$ cat src/rtl/quatro_disp_pkg.sv
// Shared types, segment constants and glyph table for the tick counter display.
// Segment encoding: active low, bit0 = a .. bit6 = g.
package quatro_disp_pkg;

    typedef logic [3:0] digit_t;
    typedef logic [6:0] seg_t;

    localparam seg_t SEG_BLANK = 7'h7F;
    localparam seg_t SEG_ZERO  = 7'h40;

    // Glyphs 0-9, A, b, C, d, E, F
    localparam seg_t SEG_HEX [16] = '{
        7'h40, 7'h79, 7'h24, 7'h30,
        7'h19, 7'h12, 7'h02, 7'h78,
        7'h00, 7'h10, 7'h08, 7'h03,
        7'h46, 7'h21, 7'h06, 7'h0E
    };

    // A digit above 9 is treated as 9 when counting in BCD
    function automatic digit_t bcd_clamp(input digit_t d);
        return (d > 4'd9) ? 4'd9 : d;
    endfunction

endpackage

$ cat src/rtl/seg7_hex_decoder.sv
// Combinational hex digit to active-low 7-segment pattern decoder.
module seg7_hex_decoder
    import quatro_disp_pkg::*;
(
    input  digit_t digit,
    output seg_t   seg
);

    assign seg = SEG_HEX[digit];

endmodule

$ cat src/rtl/tick_counter_display.sv
// Free-running N-digit hex/BCD up/down counter advanced by a prescaled tick,
// with run/pause, clear, load, rollover flag and per-digit 7-segment outputs.
// Optional feature macro: LEADING_ZERO_BLANK_EN blanks digits above the most
// significant nonzero digit (digit 0 always shown).
module tick_counter_display
    import quatro_disp_pkg::*;
#(
    parameter int NUM_DIGITS = 6,
    parameter int CLK_HZ     = 50_000_000,
    parameter int TICK_HZ    = 40
)
(
    input  logic                    CLK_50A,
    input  logic                    reset_n,
    input  logic                    run,
    input  logic                    dir_up,
    input  logic                    mode_bcd,
    input  logic                    clear,
    input  logic                    load,
    input  logic [4*NUM_DIGITS-1:0] load_val,
    output logic [4*NUM_DIGITS-1:0] value,
    output logic [7*NUM_DIGITS-1:0] segs,
    output logic                    tick,
    output logic                    wrap
);

    localparam int VW  = 4 * NUM_DIGITS;
    localparam int DIV = CLK_HZ / TICK_HZ;
    localparam int PW  = (DIV > 1) ? $clog2(DIV) : 1;
    localparam logic [PW-1:0] TERM = PW'(DIV - 1);

    logic [PW-1:0]         presc;
    logic [VW:0]           step_res;   // {rolled, next value}
    logic [NUM_DIGITS-1:0] blank;

    // Hex step: plain binary +/-1; the extra MSB is the carry/borrow out
    function automatic logic [VW:0] hex_step(input logic [VW-1:0] v, input logic up);
        logic [VW:0] r;
        if (up)
            r = {1'b0, v} + (VW+1)'(1);
        else
            r = {1'b0, v} - (VW+1)'(1);
        return r;
    endfunction

    // BCD step: per-digit ripple, digits above 9 clamped to 9 first
    function automatic logic [VW:0] bcd_step(input logic [VW-1:0] v, input logic up);
        logic [VW-1:0] r;
        logic          c;
        digit_t        d;
        r = '0;
        c = 1'b1;
        for (int k = 0; k < NUM_DIGITS; k++) begin
            d = bcd_clamp(v[4*k +: 4]);
            if (c) begin
                if (up) begin
                    if (d == 4'd9) begin
                        d = 4'd0;
                    end else begin
                        d = d + 4'd1;
                        c = 1'b0;
                    end
                end else begin
                    if (d == 4'd0) begin
                        d = 4'd9;
                    end else begin
                        d = d - 4'd1;
                        c = 1'b0;
                    end
                end
            end
            r[4*k +: 4] = d;
        end
        return {c, r};
    endfunction

    // Tick is decoded from the prescaler phase and gated by run so a paused
    // prescaler sitting at terminal count never steps the value
    assign tick = run && (presc == TERM);

    // Prescaler: advances only while running, clear restarts the period
    always_ff @(posedge CLK_50A) begin
        if (!reset_n) begin
            presc <= '0;
        end else if (clear) begin
            presc <= '0;
        end else if (run) begin
            presc <= (presc == TERM) ? '0 : presc + 1'b1;
        end
    end

    // Next-value candidate for the current mode and direction
    always_comb begin
        step_res = '0;
        if (mode_bcd)
            step_res = bcd_step(value, dir_up);
        else
            step_res = hex_step(value, dir_up);
    end

    // Count register and rollover flag: clear > load > tick step > hold
    always_ff @(posedge CLK_50A) begin
        if (!reset_n) begin
            value <= '0;
            wrap  <= 1'b0;
        end else if (clear) begin
            value <= '0;
            wrap  <= 1'b0;
        end else if (load) begin
            value <= load_val;
            wrap  <= 1'b0;
        end else if (tick) begin
            value <= step_res[VW-1:0];
            wrap  <= step_res[VW];
        end else begin
            wrap  <= 1'b0;
        end
    end

`ifdef LEADING_ZERO_BLANK_EN
    logic lz_seen;

    // Blank every digit above the most significant nonzero digit
    always_comb begin
        lz_seen = 1'b0;
        blank   = '0;
        for (int k = NUM_DIGITS - 1; k > 0; k--) begin
            if (value[4*k +: 4] != 4'd0)
                lz_seen = 1'b1;
            blank[k] = ~lz_seen;
        end
    end
`else
    assign blank = '0;
`endif

    for (genvar k = 0; k < NUM_DIGITS; k++) begin : g_digit
        seg_t dec;

        seg7_hex_decoder u_dec (
            .digit (value[4*k +: 4]),
            .seg   (dec)
        );

        assign segs[7*k +: 7] = blank[k] ? SEG_BLANK : dec;
    end

endmodule
$ cat config.mk
export PLATFORM = ihp-sg13g2
export DESIGN_NAME = tick_counter_display
export DESIGN_NICKNAME = d
export VERILOG_FILES = /design/src/rtl/quatro_disp_pkg.sv /design/src/rtl/seg7_hex_decoder.sv /design/src/rtl/tick_counter_display.sv
export SDC_FILE = /design/constraint.sdc
export NUM_CORES = 1
export LEC_CHECK = 0
export BUFFER_PORTS_ARGS = -buffer_cell sg13g2_buf_1
export CAP_MARGIN = 20
export CORE_UTILIZATION = 55
export DETAILED_ROUTE_END_ITERATION = 16
export PLACE_DENSITY = 0.74
export SYNTH_ARGS = -nofsm -noshare
export SYNTH_HDL_FRONTEND = slang
export SYNTH_SLANG_ARGS = --single-unit
$ cat constraint.sdc
create_clock -name CLK_50A -period 4.1 [get_ports CLK_50A]
set_input_delay 0.615 -clock CLK_50A [delete_from_list [all_inputs] [get_ports CLK_50A]]
set_output_delay 0.615 -clock CLK_50A [all_outputs]
set_load 0.1 [all_outputs]
==> results.toml <==
[critical_path]
r2r_cells = 11
r2r_start = "value[14]"
arrival_ns = 2.58
crit_fanout = 8
criticalPathCategory = "input port to flop"
cp-end-kind = "flop"
start_kind = "input port"
crit_required_ns = 4.20
cp-startpoint = "dir_up"

[floorplan]
core_um2 = 18100
rows = 35
initial_core_util_pct = 57.27
die_h_um = 172.3
taps = 0
die_w_um = 172.3
num_io_pins = 99
die_area_um2 = 29680

[global_route]
grt_max_degree = 9
grt_pass1_wl_mm = 42.23
grt_overflow = 0
grt_pass1_vias = 6619
antenna_found_initial = 0
grt_usage_pct = 11.99

[clock_network]
path_clk_slew_ns = 0.05
cts_tree = "built"
postCtsSetupBuffers = 0
ctsHoldBuffers = 0
cts_root_buf = "buf_4"
post_cts_resized = 0
h-tree-depth = 3
numCtsBuffers = 9
clock_tree.buffer_depth = 2
clk_latency_ns = 0.24
cts_sinks = 46

[worst_hold_path]
holdCritPathClass = "flop to flop"
hold_path_depth = 2
hold_start = "presc[3]"

[route]
first_pass_iters = 5
route.vias.total = 7091
dr_wl_metal3_mm = 12.01
wl_metal2_mm = 12.08
viasPerCell = 6.812
dr_wl_metal4_mm = 2.211
ant_nets = 0
drt-initial-drc-count = 655
drt-total-wl_mm = 26.44
drc = 0
wire_per_inst_um = 25.40

[sta]
relSlewSlack_pct = 79.85
finClkSkew_ns = 0.01839
drv_fanout = 0
rsz0062_at_grt = "no"
fin_setup_tns_ns = 0
holdWs_ns = 0.3291
worst_pin_slew_ns = 0.5053
min_period_ns = 2.474
hold_viol = 0
slew_viol_final = 0
setup_viol_count_final = 0
layout_worst_path_cycle_share_pct = 60.34
fmaxAchievable_ghz = 0.4042

[power]
seq_power_share_pct = 55.0
power_density_nw_per_um2 = 100.3
vdd_ir_drop_max_mv = 1.426
p_int_uw = 772.2
p_switching_uw = 356.8
p_clk_share_pct = 17.4
combPwrFrac_pct = 27.5
p_leak_nw = 451.6
p_sw_share_pct = 31.59

[synthesis]
netlist_instances = 894
synth.top_cell.area_share_pct = 21.74
ys.flop_type = "dfrbpq_1"
synth.most_common_cell = "o21ai_1"
yosys.area.top_type = "dfrbpq_1"
seq_area_frac_synth_pct = 21.74
syn_area_um2 = 10370
synth.area.top_cells = "dfrbpq_1, o21ai_1, a21oi_1"
ys_seq_elements = 46
synthTopCellsByCount = "o21ai_1, nor2_1, nand2_1"
synthDistinctLibCells = 35
avgSynthCellArea_um2 = 11.59
ys.warnings.count = 1

[placed_design]
port_buffers = 98
gp_congestion = 0.5526
hpwl_mm = 21.19

[final_layout]
drive_above_1_share_pct = 1.537
n_antenna_cell = 0
num-nets-final = 1072
syn_to_final_growth_pct = 8.682

[outcome]
status = "finished clean"

[flow_run]
drv_cap = 0
[power by group through the flow]
stage / registers (mW) / logic, mW / clock network, mW
2_1_floorplan: 0.651 / 0.228 / 0
5_1_grt: 0.621 / 0.334 / 0.220
3_3_place_gp: 0.630 / 0.301 / 0
3_5_place_dp: 0.630 / 0.306 / 0
4_1_cts: 0.621 / 0.307 / 0.203
6_report: 0.622 / 0.311 / 0.197
[stage by stage]
| stage | worst slack, ns | power, mW | utilization, % | instance area (um^2) | std cells |
|---|---|---|---|---|---|
| after global placement | 1.638 | 0.9304 | 61.46 | 11120 | 1030 |
| after floorplan | 1.473 | 0.8788 | - | 10690 | 939 |
| after CTS | 1.680 | 1.131 | 62.25 | 11270 | 1041 |
| after detailed placement | 1.484 | 0.9359 | 61.46 | 11120 | 1030 |
| final | 1.626 | 1.129 | 62.25 | 11270 | 1041 |
| after global routing | 1.493 | 1.175 | 62.25 | 11270 | 1041 |
[area by class of cell]
| class | count | area (um^2) |
|---|---|---|
| Multi-Input combinational cell | 712 | 6942 |
| Sequential cell | 46 | 2253 |
| Clock inverter | 2 | 10.89 |
| Timing Repair Buffer | 201 | 1459 |
| Clock buffer | 9 | 130.6 |
| Tie cell | 46 | 333.8 |
| Fill cell | 1074 | 6833 |
| Inverter | 25 | 136.1 |
[worst max-delay path: stages]
cell,delay [ns]
buf_1,0.11
buf_1,0.17
nor4_2,0.19
a22oi_1,0.28
a221oi_1,0.23
buf_1,0.21
buf_1,0.16
buf_1,0.17
nand3_1,0.12
a22oi_1,0.10
a221oi_1,0.09
o21ai_1,0.12
[final timing paths]
| check | end | slack (ns) |
|---|---|---|
| max | value[22] | 1.63 |
| min | presc[3] | 0.33 |
| max reg2reg | value[22] | 1.91 |
| min reg2reg | presc[3] | 0.33 |
[per-layer routing]
metal   vias to the layer above  GRT usage (%)  part of all wire, %
Metal1                     3425              -                    -
Metal2                     3223          29.26                   46
Metal3                      426          19.05                   45
Metal4                       17         0.7822                  8.4
Metal5                        -              0                 0.53
[sequential cells by signal, summed over array words and instances, names as in the netlist]
register / count
value: 24
presc: 21
wrap: 1
[kinds of logic after synthesis]
group,synth area share [%]
and+or+nand+nor,37.25
other,0.07002
AOI/OAI and AO/OA,23.14
DFF,21.74
muxes,1.961
xor gates and xnor gates,4.621
buffers and inverters,11.22
[layout by cell type, fill, tap and decap left out, types with 13 or more instances in the layout]
cell	n
nor4_1	20
tiehi	46
and2_1	28
xor2_1	16
inv_1	27
o21ai_1	108
nand4_1	29
a22oi_1	13
a21o_1	16
nor2_1	93
buf_1	201
nand3_1	50
dfrbpq_1	46
a21oi_1	80
nor3_1	33
nand2b_1	24
nand2_1	92
xnor2_1	17
a221oi_1	24
Power figures use the tool's default switching activity.
